The PDK used here is IHP SG13G2 with a modified .lib file: the timing, capacitance and power values were changed, while the .lef, .gds and wire RC files are unchanged. All results below are for the modified .lib, and differ from what the original PDK gives.

--- src/rtl/axil_mac_pkg.sv ---
// Shared types for the AXI4-Lite multiply/accumulate master.
// Optional accumulate mode is enabled with AXIL_MAC_ACCUM_EN.
package axil_mac_pkg;

    typedef enum logic [3:0] {
        S_IDLE,
        S_AR_A,
        S_R_A,
        S_AR_B,
        S_R_B,
        S_MUL,
        S_WR,
        S_B,
        S_DONE
    } state_t;

    localparam logic [1:0] RESP_OKAY   = 2'b00;
    localparam logic [1:0] RESP_SLVERR = 2'b10;
    localparam logic [1:0] RESP_DECERR = 2'b11;

endpackage

--- src/rtl/axil_mac_master_mac.sv ---
// Registered multiply (or multiply-accumulate with AXIL_MAC_ACCUM_EN).
// Operands are extended to full product width so the truncated product wraps.
module mac_unit #(
    parameter int OP_W   = 16,
    parameter bit SIGNED = 1'b0
) (
    input  logic                PCLK,
    input  logic                PRESET,
`ifdef AXIL_MAC_ACCUM_EN
    input  logic                clr_i,
`endif
    input  logic                en_i,
    input  logic [OP_W-1:0]     a_i,
    input  logic [OP_W-1:0]     b_i,
    output logic [2*OP_W-1:0]   result_o
);

    localparam int PW = 2 * OP_W;

    logic [PW-1:0] a_x;
    logic [PW-1:0] b_x;
    logic [PW-1:0] prod;
    logic [PW-1:0] result_q;
    logic [PW-1:0] result_d;

    always_comb begin
        a_x      = {{OP_W{SIGNED & a_i[OP_W-1]}}, a_i};
        b_x      = {{OP_W{SIGNED & b_i[OP_W-1]}}, b_i};
        prod     = a_x * b_x;
        result_d = result_q;
`ifdef AXIL_MAC_ACCUM_EN
        if (clr_i) begin
            result_d = '0;
        end else if (en_i) begin
            result_d = result_q + prod;
        end
`else
        if (en_i) begin
            result_d = prod;
        end
`endif
    end

    always_ff @(posedge PCLK or posedge PRESET) begin
        if (PRESET) begin
            result_q <= '0;
        end else begin
            result_q <= result_d;
        end
    end

    assign result_o = result_q;

endmodule

--- src/rtl/axil_mac_master.sv ---
// AXI4-Lite master: read two operands, multiply, write the product back.
// Define AXIL_MAC_ACCUM_EN for accumulate mode and the acc_clr port.
module axil_mac_master
    import axil_mac_pkg::*;
#(
    parameter int ADDR_W = 32,
    parameter int DATA_W = 32,
    parameter int OP_W   = 16,
    parameter int SIGNED = 0
) (
    input  logic                PCLK,
    input  logic                PRESET,
`ifdef AXIL_MAC_ACCUM_EN
    input  logic                acc_clr,
`endif
    input  logic                start,
    input  logic [ADDR_W-1:0]   raddr_a,
    input  logic [ADDR_W-1:0]   raddr_b,
    input  logic [ADDR_W-1:0]   waddr,
    output logic                busy,
    output logic                done,
    output logic                err,
    output logic [2*OP_W-1:0]   result,
    output logic [ADDR_W-1:0]   araddr,
    output logic                arvalid,
    input  logic                arready,
    input  logic [DATA_W-1:0]   rdata,
    input  logic [1:0]          rresp,
    input  logic                rvalid,
    output logic                rready,
    output logic [ADDR_W-1:0]   awaddr,
    output logic                awvalid,
    input  logic                awready,
    output logic [DATA_W-1:0]   wdata,
    output logic [DATA_W/8-1:0] wstrb,
    output logic                wvalid,
    input  logic                wready,
    input  logic [1:0]          bresp,
    input  logic                bvalid,
    output logic                bready
);

    state_t              state_q, state_d;
    logic                flag_q, flag_d;
    logic [ADDR_W-1:0]   araddr_q, araddr_d;
    logic [ADDR_W-1:0]   baddr_q, baddr_d;
    logic [ADDR_W-1:0]   awaddr_q, awaddr_d;
    logic [OP_W-1:0]     opa_q, opa_d;
    logic [OP_W-1:0]     opb_q, opb_d;
    logic                arvalid_q, arvalid_d;
    logic                rready_q, rready_d;
    logic                awvalid_q, awvalid_d;
    logic                wvalid_q, wvalid_d;
    logic                bready_q, bready_d;
    logic                busy_q, busy_d;
    logic                done_q, done_d;
    logic                err_q, err_d;
    logic                rresp_bad;
    logic [2*OP_W-1:0]   result_w;
    logic                unused_rdata;

    assign rresp_bad    = (rresp != RESP_OKAY);
    assign unused_rdata = ^rdata[DATA_W-1:OP_W];

    always_comb begin
        state_d  = state_q;
        flag_d   = flag_q;
        araddr_d = araddr_q;
        baddr_d  = baddr_q;
        awaddr_d = awaddr_q;
        opa_d    = opa_q;
        opb_d    = opb_q;
        unique case (state_q)
            S_IDLE: begin
                if (start) begin
                    state_d  = S_AR_A;
                    flag_d   = 1'b0;
                    araddr_d = raddr_a;
                    baddr_d  = raddr_b;
                    awaddr_d = waddr;
                end
            end
            S_AR_A: if (arready) state_d = S_R_A;
            S_R_A: begin
                if (rvalid) begin
                    opa_d    = rdata[OP_W-1:0];
                    flag_d   = flag_q | rresp_bad;
                    araddr_d = baddr_q;
                    state_d  = S_AR_B;
                end
            end
            S_AR_B: if (arready) state_d = S_R_B;
            S_R_B: begin
                if (rvalid) begin
                    opb_d   = rdata[OP_W-1:0];
                    flag_d  = flag_q | rresp_bad;
                    state_d = (flag_q | rresp_bad) ? S_DONE : S_MUL;
                end
            end
            S_MUL: state_d = S_WR;
            S_WR: begin
                if ((!awvalid_q || awready) && (!wvalid_q || wready)) begin
                    state_d = S_B;
                end
            end
            S_B: begin
                if (bvalid) begin
                    flag_d  = flag_q | (bresp != RESP_OKAY);
                    state_d = S_DONE;
                end
            end
            S_DONE: state_d = S_IDLE;
            default: state_d = S_IDLE;
        endcase

        // Outputs are registered from the next state, so no AXI input
        // reaches an AXI output without passing through a flop.
        arvalid_d = (state_d == S_AR_A) || (state_d == S_AR_B);
        rready_d  = (state_d == S_R_A) || (state_d == S_R_B);
        awvalid_d = (state_q == S_MUL) ||
                    ((state_q == S_WR) && awvalid_q && !awready);
        wvalid_d  = (state_q == S_MUL) ||
                    ((state_q == S_WR) && wvalid_q && !wready);
        bready_d  = (state_d == S_B);
        busy_d    = (state_d != S_IDLE);
        done_d    = (state_d == S_DONE);
        err_d     = done_d & flag_d;
    end

    always_ff @(posedge PCLK or posedge PRESET) begin
        if (PRESET) begin
            state_q   <= S_IDLE;
            flag_q    <= 1'b0;
            araddr_q  <= '0;
            baddr_q   <= '0;
            awaddr_q  <= '0;
            opa_q     <= '0;
            opb_q     <= '0;
            arvalid_q <= 1'b0;
            rready_q  <= 1'b0;
            awvalid_q <= 1'b0;
            wvalid_q  <= 1'b0;
            bready_q  <= 1'b0;
            busy_q    <= 1'b0;
            done_q    <= 1'b0;
            err_q     <= 1'b0;
        end else begin
            state_q   <= state_d;
            flag_q    <= flag_d;
            araddr_q  <= araddr_d;
            baddr_q   <= baddr_d;
            awaddr_q  <= awaddr_d;
            opa_q     <= opa_d;
            opb_q     <= opb_d;
            arvalid_q <= arvalid_d;
            rready_q  <= rready_d;
            awvalid_q <= awvalid_d;
            wvalid_q  <= wvalid_d;
            bready_q  <= bready_d;
            busy_q    <= busy_d;
            done_q    <= done_d;
            err_q     <= err_d;
        end
    end

    mac_unit #(
        .OP_W   (OP_W),
        .SIGNED (SIGNED != 0)
    ) u_mac (
        .PCLK     (PCLK),
        .PRESET   (PRESET),
`ifdef AXIL_MAC_ACCUM_EN
        .clr_i    (acc_clr && (state_q == S_IDLE)),
`endif
        .en_i     (state_q == S_MUL),
        .a_i      (opa_q),
        .b_i      (opb_q),
        .result_o (result_w)
    );

    assign busy    = busy_q;
    assign done    = done_q;
    assign err     = err_q;
    assign result  = result_w;
    assign araddr  = araddr_q;
    assign arvalid = arvalid_q;
    assign rready  = rready_q;
    assign awaddr  = awaddr_q;
    assign awvalid = awvalid_q;
    assign wvalid  = wvalid_q;
    assign bready  = bready_q;
    assign wstrb   = '1;
    assign wdata   = (SIGNED != 0) ? DATA_W'($signed(result_w))
                                   : DATA_W'(result_w);

endmodule

--- config.mk ---
export PLATFORM = ihp-sg13g2
export DESIGN_NAME = axil_mac_master
export DESIGN_NICKNAME = d
export VERILOG_FILES = /design/src/rtl/axil_mac_pkg.sv /design/src/rtl/axil_mac_master_mac.sv /design/src/rtl/axil_mac_master.sv
export SDC_FILE = /design/constraint.sdc
export NUM_CORES = 1
export LEC_CHECK = 0
export BUFFER_PORTS_ARGS = -buffer_cell sg13g2_buf_4
export CORE_UTILIZATION = 26
export DETAILED_ROUTE_END_ITERATION = 16
export GPL_TIMING_DRIVEN = 1
export HOLD_SLACK_MARGIN = 0.06
export LIB_FILES = /design/modified/sg13g2_stdcell_typ_1p20V_25C.lib
export PLACE_DENSITY = 0.48
export RECOVER_POWER = 100
export REMOVE_ABC_BUFFERS = 1
export SYNTH_ARGS = -nofsm -noshare
export SYNTH_HDL_FRONTEND = slang
export SYNTH_SLANG_ARGS = --single-unit
--- constraint.sdc ---
create_clock -name PCLK -period 7 [get_ports PCLK]
set_clock_uncertainty 0.2 [all_clocks]
set_input_delay 0.7 -clock PCLK [delete_from_list [all_inputs] [get_ports PCLK]]
set_output_delay 0.7 -clock PCLK [all_outputs]
set_load 0.01 [all_outputs]
--- ihp-sg13g2_excerpts/config.mk ---
# Excerpt of ihp-sg13g2/config.mk
# A value set with ?= is a default, which the design's own settings replace.
export DONT_USE_CELLS += \
sg13g2_lgcp_1 \
sg13g2_sighold \
sg13g2_slgcp_1 \
sg13g2_dfrbp_2
export MIN_ROUTING_LAYER    ?= Metal2
export MAX_ROUTING_LAYER    ?= Metal5
--- ihp-sg13g2_excerpts/tech.lef ---
# Excerpt of ihp-sg13g2/lef/sg13g2_tech.lef
LAYER Metal2
  TYPE ROUTING ;
  DIRECTION VERTICAL ;
  PITCH 0.48 ;
  WIDTH 0.20 ;
END Metal2
LAYER Metal3
  TYPE ROUTING ;
  DIRECTION HORIZONTAL ;
  PITCH 0.42 ;
  WIDTH 0.20 ;
END Metal3
LAYER Metal4
  TYPE ROUTING ;
  DIRECTION VERTICAL ;
  PITCH 0.48 ;
  WIDTH 0.20 ;
END Metal4
LAYER Metal5
  TYPE ROUTING ;
  DIRECTION HORIZONTAL ;
  PITCH 0.42 ;
  WIDTH 0.20 ;
END Metal5
# Excerpt of ihp-sg13g2/lef/sg13g2_stdcell.lef
SITE CoreSite
  CLASS CORE ;
  SIZE 0.48 BY 3.78 ;
END CoreSite
--- ihp-sg13g2_excerpts/setRC.tcl ---
# Excerpt of ihp-sg13g2/setRC.tcl
# Resistance in kohm and capacitance in pF, per um of wire. Final timing uses extracted values instead.
set_layer_rc -layer Metal2 -resistance 2.53519E-03 -capacitance 1.69121E-04
set_layer_rc -layer Metal3 -resistance 1.54329E-03 -capacitance 1.82832E-04
set_layer_rc -layer Metal4 -resistance 6.31424E-04 -capacitance 1.66454E-04
set_layer_rc -layer Metal5 -resistance 6.84051E-04 -capacitance 8.57431E-05
set_wire_rc -signal -resistance 2.07259E-03 -capacitance 1.73072E-04
set_wire_rc -clock -resistance 2.48603E-03 -capacitance 1.44812E-04
--- ihp-sg13g2_excerpts/modified/cells.lib ---
/* Modified .lib (not the original IHP SG13G2 values) */
/* An excerpt, not the whole library; the values are the modified ones that the flow read. It holds,
   for a selection of cell families, the type with the most instances after synthesis (run 1). It
   also covers part of the worst setup path after layout (run 1). Delay tables are given for some
   arcs of that path, cut to the rows and columns near its slews and loads. Of an arc's conditions,
   only those that set its delay on the path are kept. Further tables are examples, with their first
   few index points only. Other cells, attributes and tables are omitted. */
/* /design/modified/sg13g2_stdcell_typ_1p20V_25C.lib (modified) */
library (sg13g2_stdcell_typ_1p20V_25C) {
  delay_model : table_lookup;
  capacitive_load_unit (1,pf);
  leakage_power_unit : "1pW";
  time_unit : "1ns";
  voltage_unit : "1V";
  nom_voltage : 1.2;
  power_lut_template (POWER_7x7ds1) {
    variable_1 : input_transition_time;
    variable_2 : total_output_net_capacitance;
  }
  lu_table_template (TIMING_DELAY_7x7ds1) {
    variable_1 : input_net_transition;
    variable_2 : total_output_net_capacitance;
  }
  power_lut_template (passive_POWER_7x1ds1) {
    variable_1 : input_transition_time;
  }
  cell (sg13g2_a21oi_1) {
    area : 9.072;
    cell_leakage_power : 54.949;
    pin (Y) {
      direction : "output";
      function : "!((A1*A2)+B1)";
      max_capacitance : 0.3;
    }
    pin (A1) {
      direction : "input";
      capacitance : 0.00268239;
    }
    pin (A2) {
      direction : "input";
      capacitance : 0.00271405;
    }
    pin (B1) {
      direction : "input";
      capacitance : 0.00256168;
    }
  }
  cell (sg13g2_a22oi_1) {
    area : 10.8486;
    pin (Y) {
      direction : "output";
      function : "!((A1*A2)+(B1*B2))";
      max_capacitance : 0.3;
      timing () {
        related_pin : "A2";
        timing_sense : negative_unate;
        timing_type : combinational;
        when : "(A1 * B1)";
        cell_fall (TIMING_DELAY_7x7ds1) {
          index_1 ("0.0186, 0.0966, 0.174, 0.3294");
          index_2 ("0.001, 0.0234");
          values ( \
            "0.0604779, 0.17919", \
            "0.0982139, 0.225855", \
            "0.123886, 0.26668", \
            "0.160571, 0.334193" \
          );
        }
      }
    }
    pin (A1) {
      direction : "input";
      capacitance : 0.00276221;
    }
    pin (A2) {
      direction : "input";
      capacitance : 0.00275516;
    }
    pin (B1) {
      direction : "input";
      capacitance : 0.0027037;
    }
    pin (B2) {
      direction : "input";
      capacitance : 0.0026837;
    }
  }
  cell (sg13g2_and2_1) {
    area : 9.072;
    cell_leakage_power : 85.3182;
    pin (X) {
      direction : "output";
      function : "(A*B)";
      max_capacitance : 0.3;
      timing () {
        related_pin : "A";
        timing_sense : positive_unate;
        timing_type : combinational;
        cell_rise (TIMING_DELAY_7x7ds1) {
          index_1 ("0.0186, 0.0966");
          index_2 ("0.001, 0.0234");
          values ( \
            "0.0735902, 0.149941", \
            "0.109321, 0.186752" \
          );
        }
      }
    }
    pin (A) {
      direction : "input";
      capacitance : 0.0022883;
    }
    pin (B) {
      direction : "input";
      capacitance : 0.00228251;
    }
  }
  cell (sg13g2_buf_1) {
    area : 7.2576;
    cell_leakage_power : 73.9124;
    pin (X) {
      direction : "output";
      function : "A";
      max_capacitance : 0.3;
      timing () {
        related_pin : "A";
        timing_sense : positive_unate;
        timing_type : combinational;
        cell_rise (TIMING_DELAY_7x7ds1) {
          index_1 ("0.0966, 0.174, 0.3294");
          index_2 ("0.001, 0.0234, 0.039");
          values ( \
            "0.135248, 0.243242, 0.314386", \
            "0.169174, 0.27837, 0.349379", \
            "0.21664, 0.330408, 0.401283" \
          );
        }
      }
    }
    pin (A) {
      direction : "input";
      capacitance : 0.00205968;
    }
  }
  cell (sg13g2_dfrbpq_1) {
    area : 48.9888;
    cell_leakage_power : 454.359;
    pin (Q) {
      direction : "output";
      function : "IQ";
      max_capacitance : 0.3;
      timing () {
        related_pin : "CLK";
        timing_sense : non_unate;
        timing_type : rising_edge;
        cell_rise (TIMING_DELAY_7x7ds1) {
          index_1 ("0.0186, 0.0966, 0.174");
          index_2 ("0.0234, 0.039, 0.0648");
          values ( \
            "0.31461, 0.376118, 0.478174", \
            "0.368777, 0.43045, 0.531997", \
            "0.405055, 0.466713, 0.568244" \
          );
        }
      }
    }
    pin (CLK) {
      direction : "input";
      capacitance : 0.00227114;
      internal_power () {
        rise_power (passive_POWER_7x1ds1) {
          index_1 ("0.0186, 0.0966, 0.174");
          values ( \
            "0.00784323, 0.00756895, 0.0075877" \
          );
        }
      }
    }
    pin (D) {
      direction : "input";
      capacitance : 0.00116409;
    }
    pin (RESET_B) {
      direction : "input";
      capacitance : 0.00417106;
    }
    ff (IQ,IQN) {
      clear : "RESET_B'";
      clocked_on : "CLK";
      next_state : "D";
    }
  }
  cell (sg13g2_inv_1) {
    area : 5.4432;
    cell_leakage_power : 45.3623;
    pin (Y) {
      direction : "output";
      function : "!(A)";
      max_capacitance : 0.3;
      timing () {
        related_pin : "A";
        timing_sense : negative_unate;
        timing_type : combinational;
        cell_rise (TIMING_DELAY_7x7ds1) {
          index_1 ("0.0186, 0.0966");
          index_2 ("0.001, 0.0234, 0.039");
          values ( \
            "0.0257059, 0.106121, 0.160171", \
            "0.0497917, 0.159224, 0.215427" \
          );
        }
      }
    }
    pin (A) {
      direction : "input";
      capacitance : 0.00223661;
    }
  }
  cell (sg13g2_mux2_1) {
    area : 18.144;
    cell_leakage_power : 115.779;
    pin (X) {
      direction : "output";
      function : "(!S*A0)+(S*A1)";
      max_capacitance : 0.3;
      timing () {
        related_pin : "A0";
        timing_sense : positive_unate;
        timing_type : combinational;
        cell_fall (TIMING_DELAY_7x7ds1) {
          index_1 ("0.0186, 0.0966");
          index_2 ("0.001, 0.0234");
          values ( \
            "0.116622, 0.205939", \
            "0.15454, 0.245165" \
          );
        }
      }
    }
    pin (A0) {
      direction : "input";
      capacitance : 0.00247469;
    }
    pin (A1) {
      direction : "input";
      capacitance : 0.0025673;
    }
    pin (S) {
      direction : "input";
      capacitance : 0.00449478;
    }
  }
  cell (sg13g2_nand2_1) {
    area : 7.2576;
    cell_leakage_power : 56.8719;
    pin (Y) {
      direction : "output";
      function : "!(A*B)";
      max_capacitance : 0.3;
      timing () {
        related_pin : "A";
        timing_sense : negative_unate;
        timing_type : combinational;
        cell_fall (TIMING_DELAY_7x7ds1) {
          index_1 ("0.0186, 0.0966");
          index_2 ("0.001, 0.0234, 0.039");
          values ( \
            "0.042812, 0.176282, 0.266794", \
            "0.0751623, 0.235151, 0.326851" \
          );
        }
      }
      internal_power () {
        related_pin : "B";
        rise_power (POWER_7x7ds1) {
          index_1 ("0.0186, 0.0966");
          index_2 ("0.001, 0.0234, 0.039");
          values ( \
            "0.000997438, 0.00107288, 0.00106026", \
            "0.000919433, 0.00100327, 0.00100593" \
          );
        }
      }
    }
    pin (A) {
      direction : "input";
      capacitance : 0.00277049;
    }
    pin (B) {
      direction : "input";
      capacitance : 0.002859;
    }
  }
  cell (sg13g2_nor2_1) {
    area : 7.2576;
    cell_leakage_power : 78.7773;
    pin (Y) {
      direction : "output";
      function : "!(A+B)";
      max_capacitance : 0.3;
      timing () {
        related_pin : "A";
        timing_sense : negative_unate;
        timing_type : combinational;
        cell_rise (TIMING_DELAY_7x7ds1) {
          index_1 ("0.0186, 0.0966");
          index_2 ("0.001, 0.0234");
          values ( \
            "0.0478206, 0.197125", \
            "0.0747961, 0.232606" \
          );
        }
      }
    }
    pin (A) {
      direction : "input";
      capacitance : 0.00304068;
    }
    pin (B) {
      direction : "input";
      capacitance : 0.00291906;
    }
  }
  cell (sg13g2_o21ai_1) {
    area : 9.072;
    cell_leakage_power : 107.644;
    pin (Y) {
      direction : "output";
      function : "!((A1+A2)*B1)";
      max_capacitance : 0.3;
      timing () {
        related_pin : "A2";
        timing_sense : negative_unate;
        timing_type : combinational;
        cell_rise (TIMING_DELAY_7x7ds1) {
          index_1 ("0.0186, 0.0966, 0.174, 0.3294");
          index_2 ("0.001, 0.0234, 0.039, 0.0648");
          values ( \
            "0.0924044, 0.341855, 0.511503, 0.791751", \
            "0.138878, 0.398147, 0.568351, 0.848785", \
            "0.171496, 0.453136, 0.624032, 0.904528", \
            "0.218555, 0.555357, 0.736324, 1.0207" \
          );
        }
      }
    }
    pin (A1) {
      direction : "input";
      capacitance : 0.0028321;
    }
    pin (A2) {
      direction : "input";
      capacitance : 0.0028061;
    }
    pin (B1) {
      direction : "input";
      capacitance : 0.00269609;
    }
  }
  cell (sg13g2_or2_1) {
    area : 9.072;
    cell_leakage_power : 75.8307;
    pin (X) {
      direction : "output";
      function : "(A+B)";
      max_capacitance : 0.3;
      timing () {
        related_pin : "A";
        timing_sense : positive_unate;
        timing_type : combinational;
        cell_rise (TIMING_DELAY_7x7ds1) {
          index_1 ("0.174, 0.3294, 0.6408");
          index_2 ("0.001, 0.0234, 0.039");
          values ( \
            "0.183295, 0.288388, 0.356162", \
            "0.237413, 0.345464, 0.413077", \
            "0.31003, 0.42997, 0.496721" \
          );
        }
      }
    }
    pin (A) {
      direction : "input";
      capacitance : 0.00190094;
    }
    pin (B) {
      direction : "input";
      capacitance : 0.00176878;
    }
  }
  cell (sg13g2_tiehi) {
    area : 7.2576;
    cell_leakage_power : 26.7104;
    pin (L_HI) {
      direction : "output";
      function : "1";
    }
  }
  cell (sg13g2_xnor2_1) {
    area : 14.5152;
    cell_leakage_power : 85.6975;
    pin (Y) {
      direction : "output";
      function : "!(A^B)";
      max_capacitance : 0.3;
      timing () {
        related_pin : "A";
        timing_sense : positive_unate;
        timing_type : combinational;
        when : "B";
        cell_fall (TIMING_DELAY_7x7ds1) {
          index_1 ("0.0186, 0.0966");
          index_2 ("0.001, 0.0234");
          values ( \
            "0.0776004, 0.183065", \
            "0.11634, 0.222026" \
          );
        }
      }
      internal_power () {
        related_pin : "B";
        rise_power (POWER_7x7ds1) {
          index_1 ("0.0186, 0.0966");
          index_2 ("0.001, 0.0234");
          values ( \
            "0.00540917, 0.00538669", \
            "0.00517988, 0.00528708" \
          );
        }
      }
    }
    pin (A) {
      direction : "input";
      capacitance : 0.00494718;
    }
    pin (B) {
      direction : "input";
      capacitance : 0.00447771;
    }
  }
}
(results with the modified .lib)
[Yosys cells after proc, flatten, opt, wreduce, memory -nomap -nowiden]
Cells that the tools add are included.
Cells by class
  bitwise operators: 3
  equal/unequal tests: 15
  multipliers: 1
  reduce and logical (&&, ||, !) cells: 25
  multiplexer cells: 16
Operators with widths (count)
  32-bit 2-to-1 mux: 2
  32-bit case mux with 2 select lines: 1
  16-bit by 16-bit multiplier with 32-bit output: 1
  4-bit 2-to-1 mux: 8
  4-bit case mux with 8 select lines: 1
  4-bit by 3-bit equality test with 1-bit output, second input constant: 6
  4-bit by 2-bit equality test with 1-bit output, second input constant: 4
  4-bit by 1-bit equality test with 1-bit output, second input constant: 2
  1-bit logical OR: 6
  2-bit AND reduction: 3
  2-bit nonzero test: 3
  1-bit logical AND: 5
  4-bit equality test, second input constant: 1
  1-bit logical NOT: 4
  4-bit logical NOT: 1
  2-bit != test, second input constant: 2
  4-bit nonzero test: 1
  1-bit 2-to-1 mux: 3
  1-bit case mux with 3 select lines: 1
  3-bit AND reduction: 1
  1-bit OR: 2
  2-bit OR reduction: 1
  1-bit bitwise AND: 1
Word-level totals
  word-level logic and storage cells: 76
  output and inout bits: 140
  bits of input ports: 140
  bits in registers: 173

[Depth between registers and ports, before layout]
Gate-level depths: netlist (run 1).
  word-level depth: 7
  gate-level depth with buffers: 34
  depth with buffers taken out: 24

[Cells and area by module]
From an unflattened synthesis (run 1), not the netlist that was laid out.
Second synthesis, totals
  cells, all modules: 2564
  area, all modules: 34544.5 um^2
By module, submodules not included
  mac_unit: seq. area each 1567.6 um^2, cells an instance 2071, times used 1, area an instance 23373.2 um^2
  axil_mac_master: seq. area each 6858.4 um^2, cells an instance 493, times used 1, area an instance 11171.3 um^2

[Worst setup path after synthesis (run 1)]
No wires, ideal clock.
  path kind: reg-to-reg
  start: reg opa_q[0]
  end: reg u_mac.result_q[30], in the netlist u_mac.result_o[30]
  slack: 1.268 ns
  clock period less this slack: 5.732 ns
  arrival time: 5.335 ns
  path buffers: 7
  required time: 6.603 ns
  cell stages (with the launch flop): 32
  library setup time: 0.197 ns
  cells stage by stage: dfrbpq_1 > buf_16 > nand2b_2 > mux2_1 > o21ai_1 > o21ai_1 > buf_8 > or2_1 > mux2_2 > buf_8 > and3_2 > buf_8 > or3_1 > a221oi_1 > nand2b_1 > nand4_1 > a221oi_1 > buf_2 > a221oi_1 > or4_1 > buf_4 > a221oi_1 > or3_1 > buf_2 > a221oi_1 > o21ai_1 > a21o_2 > a21oi_2 > or3_1 > o21ai_1 > xnor2_1 > o21ai_1
Between the ends
  longest elaborated chain between the ends: 1
RTL lines
  start, declared: line axil_mac_master.sv:48  | logic [OP_W-1:0] opa_q, opa_d;
  start signal, assigned: line axil_mac_master.sv:153  | opa_q <= opa_d;
  16-bit by 16-bit multiplier with 32-bit output: line axil_mac_master_mac.sv:29  | prod = a_x * b_x;
  end signal, assigned: line axil_mac_master_mac.sv:48  | result_q <= result_d;
  end, declared: line axil_mac_master_mac.sv:23  | logic [PW-1:0] result_q;
No other way between the ends.
A chain may end at the register's enable or synchronous reset.

[Final worst setup path (run 1)]
  start: reg opa_q[1]
  end: reg u_mac.result_q[23], in the netlist u_mac.result_o[23]
The elaborated chain is that of the path after synthesis.

[The excerpt's cells in the synthesized netlist (run 1)]
Cells by type
  nand2_1: count 392, area of all instances 2845.0 um^2
  xnor2_1: count 335, area of all instances 4862.6 um^2
  o21ai_1: count 235, area of all instances 2131.9 um^2
  a21oi_1: count 193, area of all instances 1750.9 um^2
  buf_1: count 174, area of all instances 1262.8 um^2
  dfrbpq_1: count 172, area of all instances 8426.1 um^2
  nor2_1: count 165, area of all instances 1197.5 um^2
  mux2_1: count 111, area of all instances 2014.0 um^2
  and2_1: count 104, area of all instances 943.5 um^2
  or2_1: count 67, area of all instances 607.8 um^2
  inv_1: count 64, area of all instances 348.4 um^2
  a22oi_1: count 45, area of all instances 488.2 um^2
  tiehi: count 1, area of all instances 7.3 um^2
  other types (25): count 582, area of all instances 7228.6 um^2
  all cells: count 2640, area of all instances 34114.5 um^2

[Worst setup path after layout (run 1), arc by arc]
With extracted wires. A load is pins plus wire; the timer also models wire resistance, so a delay can differ from the table's value at that load.
Start of the path
  path kind: reg-to-reg
  clock arrival at the launching flip-flop: 0.5221 ns
Arcs
  dfrbpq_1: arc CLK->Q, edges rise->rise, input wire delay 0.0000 ns, input slew 0.0434 ns, load 0.0264 pF, cell delay 0.3434 ns
  buf_1: arc A->X, edges rise->rise, input wire delay 0.0001 ns, input slew 0.1604 ns, load 0.0310 pF, cell delay 0.3064 ns
  buf_1: arc A->X, edges rise->rise, input wire delay 0.0004 ns, input slew 0.2160 ns, load 0.0215 pF, cell delay 0.2827 ns
  a22oi_1: arc A2->Y, edges rise->fall, input wire delay 0.0003 ns, input slew 0.1576 ns, load 0.0035 pF, cell delay 0.1338 ns
  o21ai_1: arc A2->Y, edges fall->rise, input wire delay 0.0000 ns, input slew 0.1151 ns, load 0.0250 pF, cell delay 0.4284 ns
  or2_1: arc A->X, edges rise->rise, input wire delay 0.0007 ns, input slew 0.4336 ns, load 0.0066 pF, cell delay 0.2895 ns
  nand2_1: arc A->Y, edges rise->fall, input wire delay 0.0000 ns, input slew 0.0747 ns, load 0.0051 pF, cell delay 0.0938 ns
  xnor2_1: arc B->Y, edges fall->fall, input wire delay 0.0000 ns, input slew 0.0708 ns, load 0.0130 pF, cell delay 0.1559 ns
  xor2_1: arc A->X, edges fall->fall, input wire delay 0.0001 ns, input slew 0.1230 ns, load 0.0054 pF, cell delay 0.1478 ns
  xnor2_1: arc B->Y, edges fall->fall, input wire delay 0.0000 ns, input slew 0.0929 ns, load 0.0149 pF, cell delay 0.1749 ns
  o21ai_1: arc A2->Y, edges fall->rise, input wire delay 0.0001 ns, input slew 0.1257 ns, load 0.0038 pF, cell delay 0.1851 ns
  o21ai_1: arc B1->Y, edges rise->fall, input wire delay 0.0000 ns, input slew 0.1421 ns, load 0.0032 pF, cell delay 0.1106 ns
  [5 not listed]
  a21oi_2: arc A2->Y, edges rise->fall, input wire delay 0.0025 ns, input slew 0.2629 ns, load 0.0250 pF, cell delay 0.2153 ns
  o21ai_1: arc A1->Y, edges fall->rise, input wire delay 0.0010 ns, input slew 0.1604 ns, load 0.0062 pF, cell delay 0.2368 ns
  nand3_1: arc C->Y, edges rise->fall, input wire delay 0.0001 ns, input slew 0.1746 ns, load 0.0124 pF, cell delay 0.2504 ns
  buf_1: arc A->X, edges fall->fall, input wire delay 0.0002 ns, input slew 0.1856 ns, load 0.0051 pF, cell delay 0.1925 ns
  buf_1: arc A->X, edges fall->fall, input wire delay 0.0001 ns, input slew 0.0509 ns, load 0.0059 pF, cell delay 0.1280 ns
  buf_1: arc A->X, edges fall->fall, input wire delay 0.0001 ns, input slew 0.0466 ns, load 0.0029 pF, cell delay 0.1129 ns
  buf_1: arc A->X, edges fall->fall, input wire delay 0.0000 ns, input slew 0.0332 ns, load 0.0045 pF, cell delay 0.1099 ns
  buf_1: arc A->X, edges fall->fall, input wire delay 0.0000 ns, input slew 0.0392 ns, load 0.0085 pF, cell delay 0.1302 ns
  buf_1: arc A->X, edges fall->fall, input wire delay 0.0001 ns, input slew 0.0580 ns, load 0.0046 pF, cell delay 0.1277 ns
  buf_1: arc A->X, edges fall->fall, input wire delay 0.0000 ns, input slew 0.0413 ns, load 0.0079 pF, cell delay 0.1294 ns
  xnor2_1: arc A->Y, edges fall->fall, input wire delay 0.0001 ns, input slew 0.0554 ns, load 0.0071 pF, cell delay 0.1248 ns
  mux2_1: arc A0->X, edges fall->fall, input wire delay 0.0001 ns, input slew 0.0687 ns, load 0.0027 pF, cell delay 0.1477 ns
At the end point
  arrival time: 6.4893 ns
  required time: 7.1542 ns
  slack: 0.6649 ns

(results with the modified .lib)
==> results of run 1 <==
-- cell usage after synthesis, types with 54 or more instances --
cell type	instances	share of area
buf_1	174	0.037
a21oi_1	193	0.051
inv_1	64	0.010
dfrbpq_1	172	0.25
nand2b_1	54	0.014
xnor2_1	335	0.14
mux2_1	111	0.059
xor2_1	98	0.042
nor2_1	165	0.035
or2_1	67	0.018
nand2_1	392	0.083
o21ai_1	235	0.062
and2_1	104	0.028
-- state kept, by name, indices dropped and copies added (netlist names) --
register and flops:
done 1, wvalid 1, araddr 32, state_q 3
arvalid 1, awvalid 1, rready 1, u_mac.result_o 32
err 1, busy 1, bready 1, baddr_q 32
opa_q 16, opb_q 16, awaddr 32, flag_q 1
-- cell type report --
class	count	area, um2
multi-input cells	2116	22300
flip-flops and latches	172	8430
tie cells	4	29.0
clock buffers	61	2330
fillers	8907	91200
repair buffers	487	5250
inverters	64	348
-- how the worst max path moves through the flow --
stage	startpoint	endpoint	cells after the start
floorplan	start	araddr[0]	3
global placement	opa_q[2]	u_mac.result_o[30]	25
detailed placement	opa_q[2]	u_mac.result_o[30]	25
CTS	opa_q[2]	u_mac.result_o[30]	25
global route	opa_q[2]	u_mac.result_o[29]	27
finish	opa_q[1]	u_mac.result_o[23]	28
-- routing by layer --
layer   vias to the layer above  track usage  share of wire
Metal3                      193        0.102           0.42
Metal2                     7756        0.163           0.57
Metal1                     9312            -              -
Metal5                        -            0        0.00025
Metal4                        2     0.000637          0.015
-- placed cells by master (no fill, tap or decap), types with 4 or more instances in the layout --
cell and n:
nand2_1 391, xnor2_1 335, buf_1 237, o21ai_1 235
a21oi_1 193, dfrbpq_1 169, nor2_1 165, buf_4 123
mux2_1 111, and2_1 104, xor2_1 98, dlygate4sd2_1 95
or2_1 67, inv_1 64, nand2b_1 54, nand3_1 49
buf_16 49, a22oi_1 45, a21o_1 44, nor2b_1 44
nand4_1 42, buf_2 39, a221oi_1 31, nor3_1 28
and3_1 18, or3_1 13, nand3b_1 12, nand2_2 8
nor4_1 8, and4_1 6, a21oi_2 5, buf_8 5
tiehi 4
-- kinds of logic (layout without fill, tap and decap cells) --
group                  after synthesis  count (layout)  synth area share
AND/OR/NAND/NOR                   1016            1016             0.250
XOR/XNOR                           433             433             0.184
other                                1               4          0.000213
multiplexers                       112             112            0.0596
buffers and inverters              351             612            0.0984
AO/OA/AOI/OAI                      555             555             0.161
flip-flops                         172             172             0.247
-- through the flow --
| step | util | cells | setup slack (ns) |
|---|---|---|---|
| global route | 0.298 | 2904 | -0.0168 |
| floorplan | - | 2356 | 0.352 |
| detailed placement | 0.280 | 2820 | 0.250 |
| CTS | 0.298 | 2881 | 0.243 |
| finish | 0.298 | 2904 | 0.665 |
| global placement | 0.280 | 2820 | 0.323 |
-- worst min-delay path, stage by stage, from the launching register on --
cell and delay, ns:
dfrbpq_1 0.26, nor2_1 0.07, a21oi_1 0.04
-- what timing repair did --
item,in CTS,in global routing
setup endpoints to repair,0,8
resized for setup,0,38
setup buffers,0,23
==> PnR_summary.wiki, run 1 <==
{| class="wikitable"
! Metric !! Value
|-
| Initial antenna violation count || 0
|-
| CP top delay family || compound AO/OA/AOI/OAI gates
|-
| Number of antenna repair diodes || 0
|-
| Post-detail-place hpwl || 65600 um
|-
| Starting Density || 0.263
|-
| Area growth from synthesis to layout || 13.5%
|-
| Tightest slew margin relative to the limit || 0.733
|-
| Most Frequent Cell on Critical Path || buf_1
|-
| Highest fanout seen on the critical path || 8
|-
| Worst Setup End Kind || flop
|-
| Layout cell share with drive strength beyond 1 || 0.0826
|-
| Unrepaired setup endpoints after global routing || true
|-
| Sum of routed wire length over all layers || 80000 um
|-
| Overflow left after global routing || 0
|-
| Total routed wire length on the Metal2 layer || 45300 um
|-
| Detailed router's first-iteration violation count || 729
|-
| DIE HEIGHT || 397 um
|-
| DRC violations left || 0
|-
| Hold Path Sink || araddr[3]
|-
| Vias per cell || 5.94
|-
| Outcome || complete, but fails checks
|-
| Number of cells traversed by the worst register-to-register path || 28
|-
| Top-Level Pins || 280
|-
| Maximum count of clock buffers along a single path || 3
|-
| Floorplan die area || 0.158 mm2
|-
| Post-detailed-route count of antenna-violating nets || 0
|-
| Row Count || 95
|-
| Number of detailed-route iterations in the first pass || 5
|-
| Count of hold buffers inserted by post-cts repair || 0
|-
| Accumulated negative setup slack || 0 ns
|-
| Origin of the critical flop-to-flop path || opa_q[1]
|-
| Pins over their fanout limit || 1
|-
| Required time at the worst-slack endpoint || 7.15 ns
|-
| GR Util All Layers || 0.0648
|-
| Number of warnings reported in the yosys synthesis log || 1
|-
| Worst reg2reg path endpoint || u_mac.result_o[23]
|-
| Area of all placed cells without fillers || 0.0387 mm2
|-
| Buffer and inverter count on the worst path || 9
|-
| Placed cell area || 0.0364 mm2
|-
| Largest net degree at the start of global routing || 17
|-
| Class of the most critical hold timing path || flop to flop
|-
| Number of global-route vias before repair || 17600
|-
| Mapped Area || 0.0341 mm2
|-
| Yosys reg bits || 172
|-
| Violations in the final reports || fanout limit
|-
| Endpoints failing hold || 0
|-
| Syn avg cell area || 12.9 um2
|-
| Clock Root Buffer || buf_16
|-
| Number of distinct standard cells referenced by the synthesized netlist || 38
|-
| Max Slew Vio Count || 0
|-
| Fmax || 158 MHz
|-
| Inserted Clock Buffers || 49
|-
| Clk pin slew, worst setup/hold paths || 0.04 ns
|-
| X dimension of the die || 397 um
|-
| Worst Setup Path Type || flop to flop
|-
| Average wire length per cell after detail routing || 27.6 um
|-
| Nets || 3034
|-
| Metal4 wire len || 1200 um
|-
| Max-capacitance violation count || 0
|-
| R2r setup slk || 0.66 ns
|-
| HP Start || araddr[3]
|-
| Worst hold margin || 0.214 ns
|-
| Global placement routability congestion || 0.470
|-
| TritonCTS Sinks || 172
|-
| CP peak stage delay || 0.43 ns
|-
| Post-synthesis sequential area ratio || 0.247
|-
| CTS H-tree lvls || 5
|-
| Shortest period the worst path allows || 6.34 ns
|-
| IO buf count || 259
|-
| Final cycle utilization of the critical path || 0.905
|-
| Worst Hold Path Cells || 2
|-
| Startpoint types || flop
|-
| Slowest stage cell on the critical path || o21ai_1
|-
| Critical Path AT || 6.49 ns
|-
| Count of vias placed by the detailed router || 17300
|-
| Amount of wire on Metal3 after detailed routing || 33500 um
|-
| Clock network latency to the later pin of the worst-skew pair || 0.53 ns
|-
| Flip-flop cell with the highest count after synthesis || dfrbpq_1
|-
| Final setup vio count || 0
|-
| First-pass GRT wire length || 120000 um
|-
| Floorplan core area || 0.130 mm2
|-
| Clock tree from TritonCTS || built
|-
| # Taps || 0
|-
| Worst-Margin Slew || 0.668 ns
|-
| Count of mapped cells out of synthesis || 2640
|}
Power of run 1 is not shown: default switching activity piles up to over one toggle a cycle in this logic, so the estimate is an artifact.
==> run 2, diff against run 1 <==
--- a/config.mk
+++ b/config.mk
@@ -11,9 +11,10 @@
 export GPL_TIMING_DRIVEN = 1
 export HOLD_SLACK_MARGIN = 0.06
 export LIB_FILES = /design/modified/sg13g2_stdcell_typ_1p20V_25C.lib
-export PLACE_DENSITY = 0.48
+export PLACE_DENSITY = 0.38
 export RECOVER_POWER = 100
 export REMOVE_ABC_BUFFERS = 1
 export SYNTH_ARGS = -nofsm -noshare
 export SYNTH_HDL_FRONTEND = slang
+export SYNTH_HIERARCHICAL = 1
 export SYNTH_SLANG_ARGS = --single-unit
(results with the modified .lib)
==> PnR_summary.wiki, run 2 <==
{| class="wikitable"
! Metric !! Value
|-
| Area of all placed cells without fillers || 0.0383 mm2 (-1.1%)
|-
| Number of antenna repair diodes || 0 (unchanged)
|-
| Worst Setup Slack post-DPL || 0.286 ns (+0.0364 ns)
|-
| Tightest slew margin relative to the limit || 0.760 (+0.0270)
|-
| Unrepaired setup endpoints after global routing || false
|-
| Mapped Area || 0.0345 mm2 (+1.3%)
|-
| Compound-Gate Fraction of Synth Area || 0.147 (-0.0135)
|-
| Sum of routed wire length over all layers || 85300 um (+6.6%)
|-
| Maximum count of clock buffers along a single path || 3 (unchanged)
|-
| Worst hold margin || 0.213 ns (-0.00110 ns)
|-
| Highest fanout seen on the critical path || 8 (unchanged)
|-
| Count of vias placed by the detailed router || 17200 (-0.64%)
|-
| Max-capacitance violation count || 0 (unchanged)
|-
| Final cycle utilization of the critical path || 0.899 (-0.00574)
|-
| CTS H-tree lvls || 5 (unchanged)
|-
| Amount of wire on Metal3 after detailed routing || 44200 um (+32%)
|-
| Global placement routability congestion || 0.596 (+27%)
|-
| Syn avg cell area || 13.5 um2 (+4.3%)
|-
| Post-detailed-route count of antenna-violating nets || 0 (unchanged)
|-
| DRC violations left || 0 (unchanged)
|-
| Nets || 2974 (-2.0%)
|-
| Number of distinct standard cells referenced by the synthesized netlist || 40 (+5.3%)
|-
| Post-synthesis sequential area ratio || 0.244 (-0.00307)
|-
| Inserted Clock Buffers || 49 (unchanged)
|-
| Post-synthesis share of cell area spent on xor and xnor gates || 0.182 (-0.00187)
|-
| Largest cells by area after synthesis || dfrbpq_1, xnor2_1, nand2_1
|-
| Row Count || 96 (+1.1%)
|-
| Area growth from synthesis to layout || 10.9%
|-
| Share of cell area taken by muxes after synthesis || 0.0688 (+0.00918)
|-
| GR Util All Layers || 0.0690 (+0.00415)
|-
| Leading cell types in the layout, fill and taps excluded || nand2_1, xnor2_1, buf_1
|-
| Placed cell area || 0.0362 mm2 (-0.58%)
|-
| Class of the most critical hold timing path || flop to flop
|-
| Flip-flop cell with the highest count after synthesis || dfrbpq_1
|-
| Clock tree from TritonCTS || built
|-
| Area share of the leading cell type in the synthesized netlist || 0.244 (-0.00307)
|-
| Endpoints failing hold || 0 (unchanged)
|-
| Floorplan core area || 0.132 mm2 (+1.6%)
|-
| Outcome || complete, but fails checks
|-
| Count of mapped cells out of synthesis || 2564 (-2.9%)
|-
| Top-Level Pins || 280 (unchanged)
|-
| Post-synthesis simple-gate area fraction || 0.241 (-0.00931)
|-
| Number of global-route vias before repair || 17900 (+1.5%)
|-
| Count of hold buffers inserted by post-cts repair || 0 (unchanged)
|-
| Required time at the worst-slack endpoint || 7.14 ns (about the same)
|-
| Critical Path AT || 6.43 ns (-0.06 ns)
|-
| Floorplan die area || 0.160 mm2 (+1.2%)
|-
| Worst-Margin Slew || 0.601 ns (-0.0677 ns)
|-
| Metal4 wire len || 1070 um (-11%)
|-
| Shortest period the worst path allows || 6.29 ns (-0.0402 ns)
|-
| DIE HEIGHT || 400 um (+0.57%)
|-
| Final setup vio count || 0 (unchanged)
|-
| Average wire length per cell after detail routing || 30.0 um (+8.9%)
|-
| Clk pin slew, worst setup/hold paths || 0.04 ns (about the same)
|-
| Cell taking the most area after synthesis || dfrbpq_1
|-
| Number of detailed-route iterations in the first pass || 5 (unchanged)
|-
| Clock network latency to the later pin of the worst-skew pair || 0.54 ns (about the same)
|-
| Worst Setup End Kind || flop
|-
| Layout cell share with drive strength beyond 1 || 0.0872 (+0.00456)
|-
| Synth top cells by count || nand2_1, xnor2_1, o21ai_1, dfrbpq_1, nor2_1
|-
| X dimension of the die || 400 um (+0.57%)
|-
| Number of warnings reported in the yosys synthesis log || 4 (+3)
|-
| Most common cell after layout, fill and taps aside || nand2_1
|-
| Post-detail-place hpwl || 70400 um (+7.4%)
|-
| Starting Density || 0.262 (-0.000848)
|-
| Startpoint types || flop
|-
| First-pass GRT wire length || 127000 um (+5.6%)
|-
| Accumulated negative setup slack || 0 ns (unchanged)
|-
| Yosys reg bits || 172 (unchanged)
|-
| Most common cell in the netlist || nand2_1
|-
| Detailed router's first-iteration violation count || 834 (+14%)
|-
| Violations in the final reports || fanout limit
|-
| Total routed wire length on the Metal2 layer || 40000 um (-12%)
|-
| Vias per cell || 6.03 (+1.5%)
|-
| Worst Setup Path Type || flop to flop
|-
| Max Slew Vio Count || 0 (unchanged)
|-
| Overflow left after global routing || 0 (unchanged)
|-
| TritonCTS Sinks || 172 (unchanged)
|-
| Fmax || 159 MHz (+0.64%)
|-
| # Taps || 0 (unchanged)
|-
| Pins over their fanout limit || 1 (unchanged)
|-
| Largest net degree at the start of global routing || 17 (unchanged)
|-
| Setup slack after layout || 0.705 ns (+0.0402 ns)
|-
| IO buf count || 259 (unchanged)
|-
| Clock Root Buffer || buf_16
|-
| Initial antenna violation count || 0 (unchanged)
|-
| Largest family of logic cells by synthesized area || simple AND/OR/NAND/NOR gates
|}
[run 2: area by class of cell]
class / count / area [um2]
fillers: 9050 / 93700
tie cells: 4 / 29.0
multi-input cells: 2071 / 22100
repair buffers: 478 / 5130
clock buffers: 61 / 2330
inverters: 58 / 318
flip-flops and latches: 172 / 8430
[run 2: per-stage QoR]
stage | instances | utilization
finish | 2844 | 0.290
detailed placement | 2769 | 0.274
CTS | 2830 | 0.292
floorplan | 2305 | -
global placement | 2769 | 0.274
global route | 2844 | 0.290
[run 2: final timing paths]
path	start	endpoint	slack, ns	cells past startpoint
worst max register to register	opa_q[7]	u_mac/result_o[31]	0.71	26
min in group asynchronous	PRESET	u_mac/result_o[12]	0.56	2
worst min register to register	araddr[1]	araddr[1]	0.21	2
worst max-delay path	opa_q[7]	u_mac/result_o[31]	0.71	26
max in group asynchronous	PRESET	baddr_q[28]	4.55	6
worst min-delay path	araddr[1]	araddr[1]	0.21	2
[run 2: logic make-up after synthesis]
logic type	count (synthesis)
AOI/OAI and AO/OA	514
xor gates and xnor gates	434
buffers and inverters	320
DFF	172
muxes	131
other	1
and+or+nand+nor	992
[run 2: per-layer routing]
metal / part of all wire / track usage
Metal5: 0 / 0
Metal3: 0.52 / 0.130
Metal4: 0.013 / 0.000813
Metal2: 0.47 / 0.145
[run 2: repair_timing]
item | in CTS | in global routing
gates resized for setup | 0 | 11
setup buffers | 0 | 14
setup endpoints to repair | 0 | 5
[run 2: critical path: stages, from the launching register on]
cell and delay (ns):
dfrbpq_1 0.43, buf_1 0.37, buf_1 0.36, a22oi_1 0.16
o21ai_1 0.31, xor2_1 0.21, xnor2_1 0.13, or3_1 0.31
and3_1 0.16, o21ai_1 0.31, a221oi_1 0.14, nor3_2 0.13
a21oi_1 0.16, o21ai_1 0.20, a22oi_1 0.14, o21ai_1 0.34
nand2_1 0.23, a221oi_1 0.23, a22oi_1 0.20, o21ai_1 0.19
buf_2 0.21, a21o_2 0.17, a221oi_1 0.10, or3_1 0.31
nand3_1 0.09, a221oi_1 0.12, o21ai_1 0.18
Power of run 2 is left out for the same reason.
==> run 3, diff against run 2 <==
--- a/config.mk
+++ b/config.mk
@@ -6,6 +6,7 @@
 export NUM_CORES = 1
 export LEC_CHECK = 0
 export BUFFER_PORTS_ARGS = -buffer_cell sg13g2_buf_4
+export CAP_MARGIN = 30
 export CORE_UTILIZATION = 26
 export DETAILED_ROUTE_END_ITERATION = 16
 export GPL_TIMING_DRIVEN = 1
@@ -18,3 +19,4 @@
 export SYNTH_HDL_FRONTEND = slang
 export SYNTH_HIERARCHICAL = 1
 export SYNTH_SLANG_ARGS = --single-unit
+export TNS_END_PERCENT = 10
==> constraint.sdc (replaced) <==
create_clock -name PCLK -period 7 [get_ports PCLK]
set_clock_uncertainty 0.2 [all_clocks]
set_input_delay 1.05 -clock PCLK [delete_from_list [all_inputs] [get_ports PCLK]]
set_output_delay 1.05 -clock PCLK [all_outputs]
set_load 0.01 [all_outputs]
(results with the modified .lib)
==> PnR_summary.wiki, run 3 (synthesized netlist as in run 2, its figures left out) <==
{| class="wikitable"
! Metric !! Value
|-
| Outcome || complete, but fails checks
|-
| Violations in the final reports || fanout limit
|-
| Number of cells traversed by the worst register-to-register path || 26 (unchanged)
|-
| DIE HEIGHT || 400 um (unchanged)
|-
| Vias per cell || 6.04 (about the same)
|-
| Inserted Clock Buffers || 49 (unchanged)
|-
| Max Slew Vio Count || 0 (unchanged)
|-
| Most common cell after layout, fill and taps aside || nand2_1
|-
| First-pass GRT wire length || 126000 um (-0.43%)
|-
| Largest net degree at the start of global routing || 17 (unchanged)
|-
| Average wire length per cell after detail routing || 29.8 um (-0.52%)
|-
| Critical Path AT || 6.42 ns (about the same)
|-
| Clock Root Buffer || buf_16
|-
| GR Util All Layers || 0.0687 (-0.000287)
|-
| Area growth from synthesis to layout || 11.2%
|-
| Fmax || 159 MHz (+0.19%)
|-
| Setup crit end || u_mac/result_o[31]
|-
| Origin of the critical flop-to-flop path || opb_q[8]
|-
| Count of vias placed by the detailed router || 17200 (+0.52%)
|-
| Shortest period the worst path allows || 6.28 ns (-0.0122 ns)
|-
| R2r setup slk || 0.72 ns (about the same)
|-
| Detailed router's first-iteration violation count || 714 (-14%)
|-
| Worst Setup End Kind || flop
|-
| Startpoint types || flop
|-
| Highest fanout seen on the critical path || 8 (unchanged)
|-
| Maximum count of clock buffers along a single path || 3 (unchanged)
|-
| Number of global-route vias before repair || 17900 (+0.045%)
|-
| Post-detail-place hpwl || 70500 um (+0.18%)
|-
| Leading cell types in the layout, fill and taps excluded || nand2_1, xnor2_1, buf_1
|-
| Overflow left after global routing || 0 (unchanged)
|-
| Number of antenna repair diodes || 0 (unchanged)
|-
| Row Count || 96 (unchanged)
|-
| TritonCTS Sinks || 172 (unchanged)
|-
| Worst hold margin || 0.215 ns (+0.00157 ns)
|-
| Nets || 2987 (+0.44%)
|-
| Worst Setup Path Type || flop to flop
|-
| Clock network latency to the later pin of the worst-skew pair || 0.56 ns (+0.02 ns)
|-
| Clk pin slew, worst setup/hold paths || 0.04 ns (about the same)
|-
| Endpoints failing hold || 0 (unchanged)
|-
| Layout cell share with drive strength beyond 1 || 0.0889 (+0.00170)
|-
| Final cycle utilization of the critical path || 0.898 (-0.00174)
|-
| X dimension of the die || 400 um (unchanged)
|-
| Tightest slew margin relative to the limit || 0.718 (-0.0422)
|-
| Global placement routability congestion || 0.599 (+0.54%)
|-
| # Taps || 0 (unchanged)
|-
| Floorplan core area || 0.132 mm2 (unchanged)
|-
| Floorplan die area || 0.160 mm2 (unchanged)
|-
| Required time at the worst-slack endpoint || 7.14 ns (about the same)
|-
| Initial antenna violation count || 0 (unchanged)
|-
| CTS H-tree lvls || 5 (unchanged)
|-
| DRC violations left || 0 (unchanged)
|-
| Worst reg2reg path endpoint || u_mac/result_o[31]
|-
| Sum of routed wire length over all layers || 85200 um (about the same)
|-
| Top-Level Pins || 280 (unchanged)
|-
| Critical path launch point || opb_q[8]
|-
| Class of the most critical hold timing path || flop to flop
|-
| Worst-Margin Slew || 0.706 ns (+0.106 ns)
|-
| Post-detailed-route count of antenna-violating nets || 0 (unchanged)
|-
| IO buf count || 259 (unchanged)
|-
| Clock tree from TritonCTS || built
|-
| Accumulated negative setup slack || 0 ns (unchanged)
|-
| Count of hold buffers inserted by post-cts repair || 0 (unchanged)
|-
| Pins over their fanout limit || 1 (unchanged)
|-
| Number of detailed-route iterations in the first pass || 5 (unchanged)
|-
| Final setup vio count || 0 (unchanged)
|-
| Max-capacitance violation count || 0 (unchanged)
|-
| Starting Density || 0.262 (unchanged)
|}
[run 3: per-layer routing]
metal   GRT usage  part of all wire  wire length (um)  vias to the layer above
Metal5          0           0.00050                43                        -
Metal4   0.000420             0.013              1100                        4
Metal3      0.130              0.52             43900                      212
Metal2      0.144              0.47             40200                     7910
Metal1          -                 -                 -                     9117
[run 3: how the worst min path moves through the flow]
stage / startpoint / slack, ns / end / cells after the start
finish: u_mac/result_o[16] / 0.21 / u_mac/result_o[16] / 2
global route: baddr_q[20] / 0.24 / baddr_q[20] / 1
CTS: araddr[5] / 0.23 / araddr[5] / 2
detailed placement: araddr[1] / 0.21 / araddr[1] / 2
global placement: araddr[19] / 0.21 / araddr[19] / 2
floorplan: baddr_q[0] / 0.21 / baddr_q[0] / 1
[run 3: layout make-up]
cell class              instances  area (um2)
fillers                      9051       93600
multi-input cells            2071       22100
flip-flops and latches        172        8430
repair buffers                491        5230
clock buffers                  61        2330
inverters                      58         318
tie cells                       4        29.0
[run 3: critical path, stage by stage (launching register included)]
cell	delay, ns
dfrbpq_1	0.40
buf_1	0.36
buf_1	0.37
a22oi_1	0.16
o21ai_1	0.29
xor2_1	0.19
xnor2_1	0.23
o21ai_1	0.27
buf_1	0.21
a21oi_2	0.20
xnor2_1	0.16
xnor2_1	0.25
mux2_1	0.26
o21ai_1	0.08
xor2_1	0.22
nor2_1	0.08
o21ai_1	0.26
o21ai_1	0.19
a22oi_1	0.21
o21ai_1	0.15
buf_2	0.19
a21o_2	0.21
a221oi_1	0.19
or3_1	0.25
nand3_1	0.14
a221oi_1	0.19
o21ai_1	0.14
[run 3: what timing repair did]
item | in CTS | in global routing
setup endpoints to repair | 0 | 7
resized for setup | 0 | 29
setup buffers | 0 | 24
[run 3: through the flow]
| step | setup WS [ns] | std cells | instance area, um2 | util |
|---|---|---|---|---|
| 6_report | 0.717 | 2857 | 38400 | 0.291 |
| 4_1_cts | 0.271 | 2833 | 38500 | 0.291 |
| 2_1_floorplan | 1.40 | 2305 | 30800 | - |
| 3_3_place_gp | 0.366 | 2772 | 36200 | 0.274 |
| 3_5_place_dp | 0.316 | 2772 | 36200 | 0.274 |
| 5_1_grt | -0.0413 | 2857 | 38400 | 0.291 |
Power of run 3 is left out for the same reason.
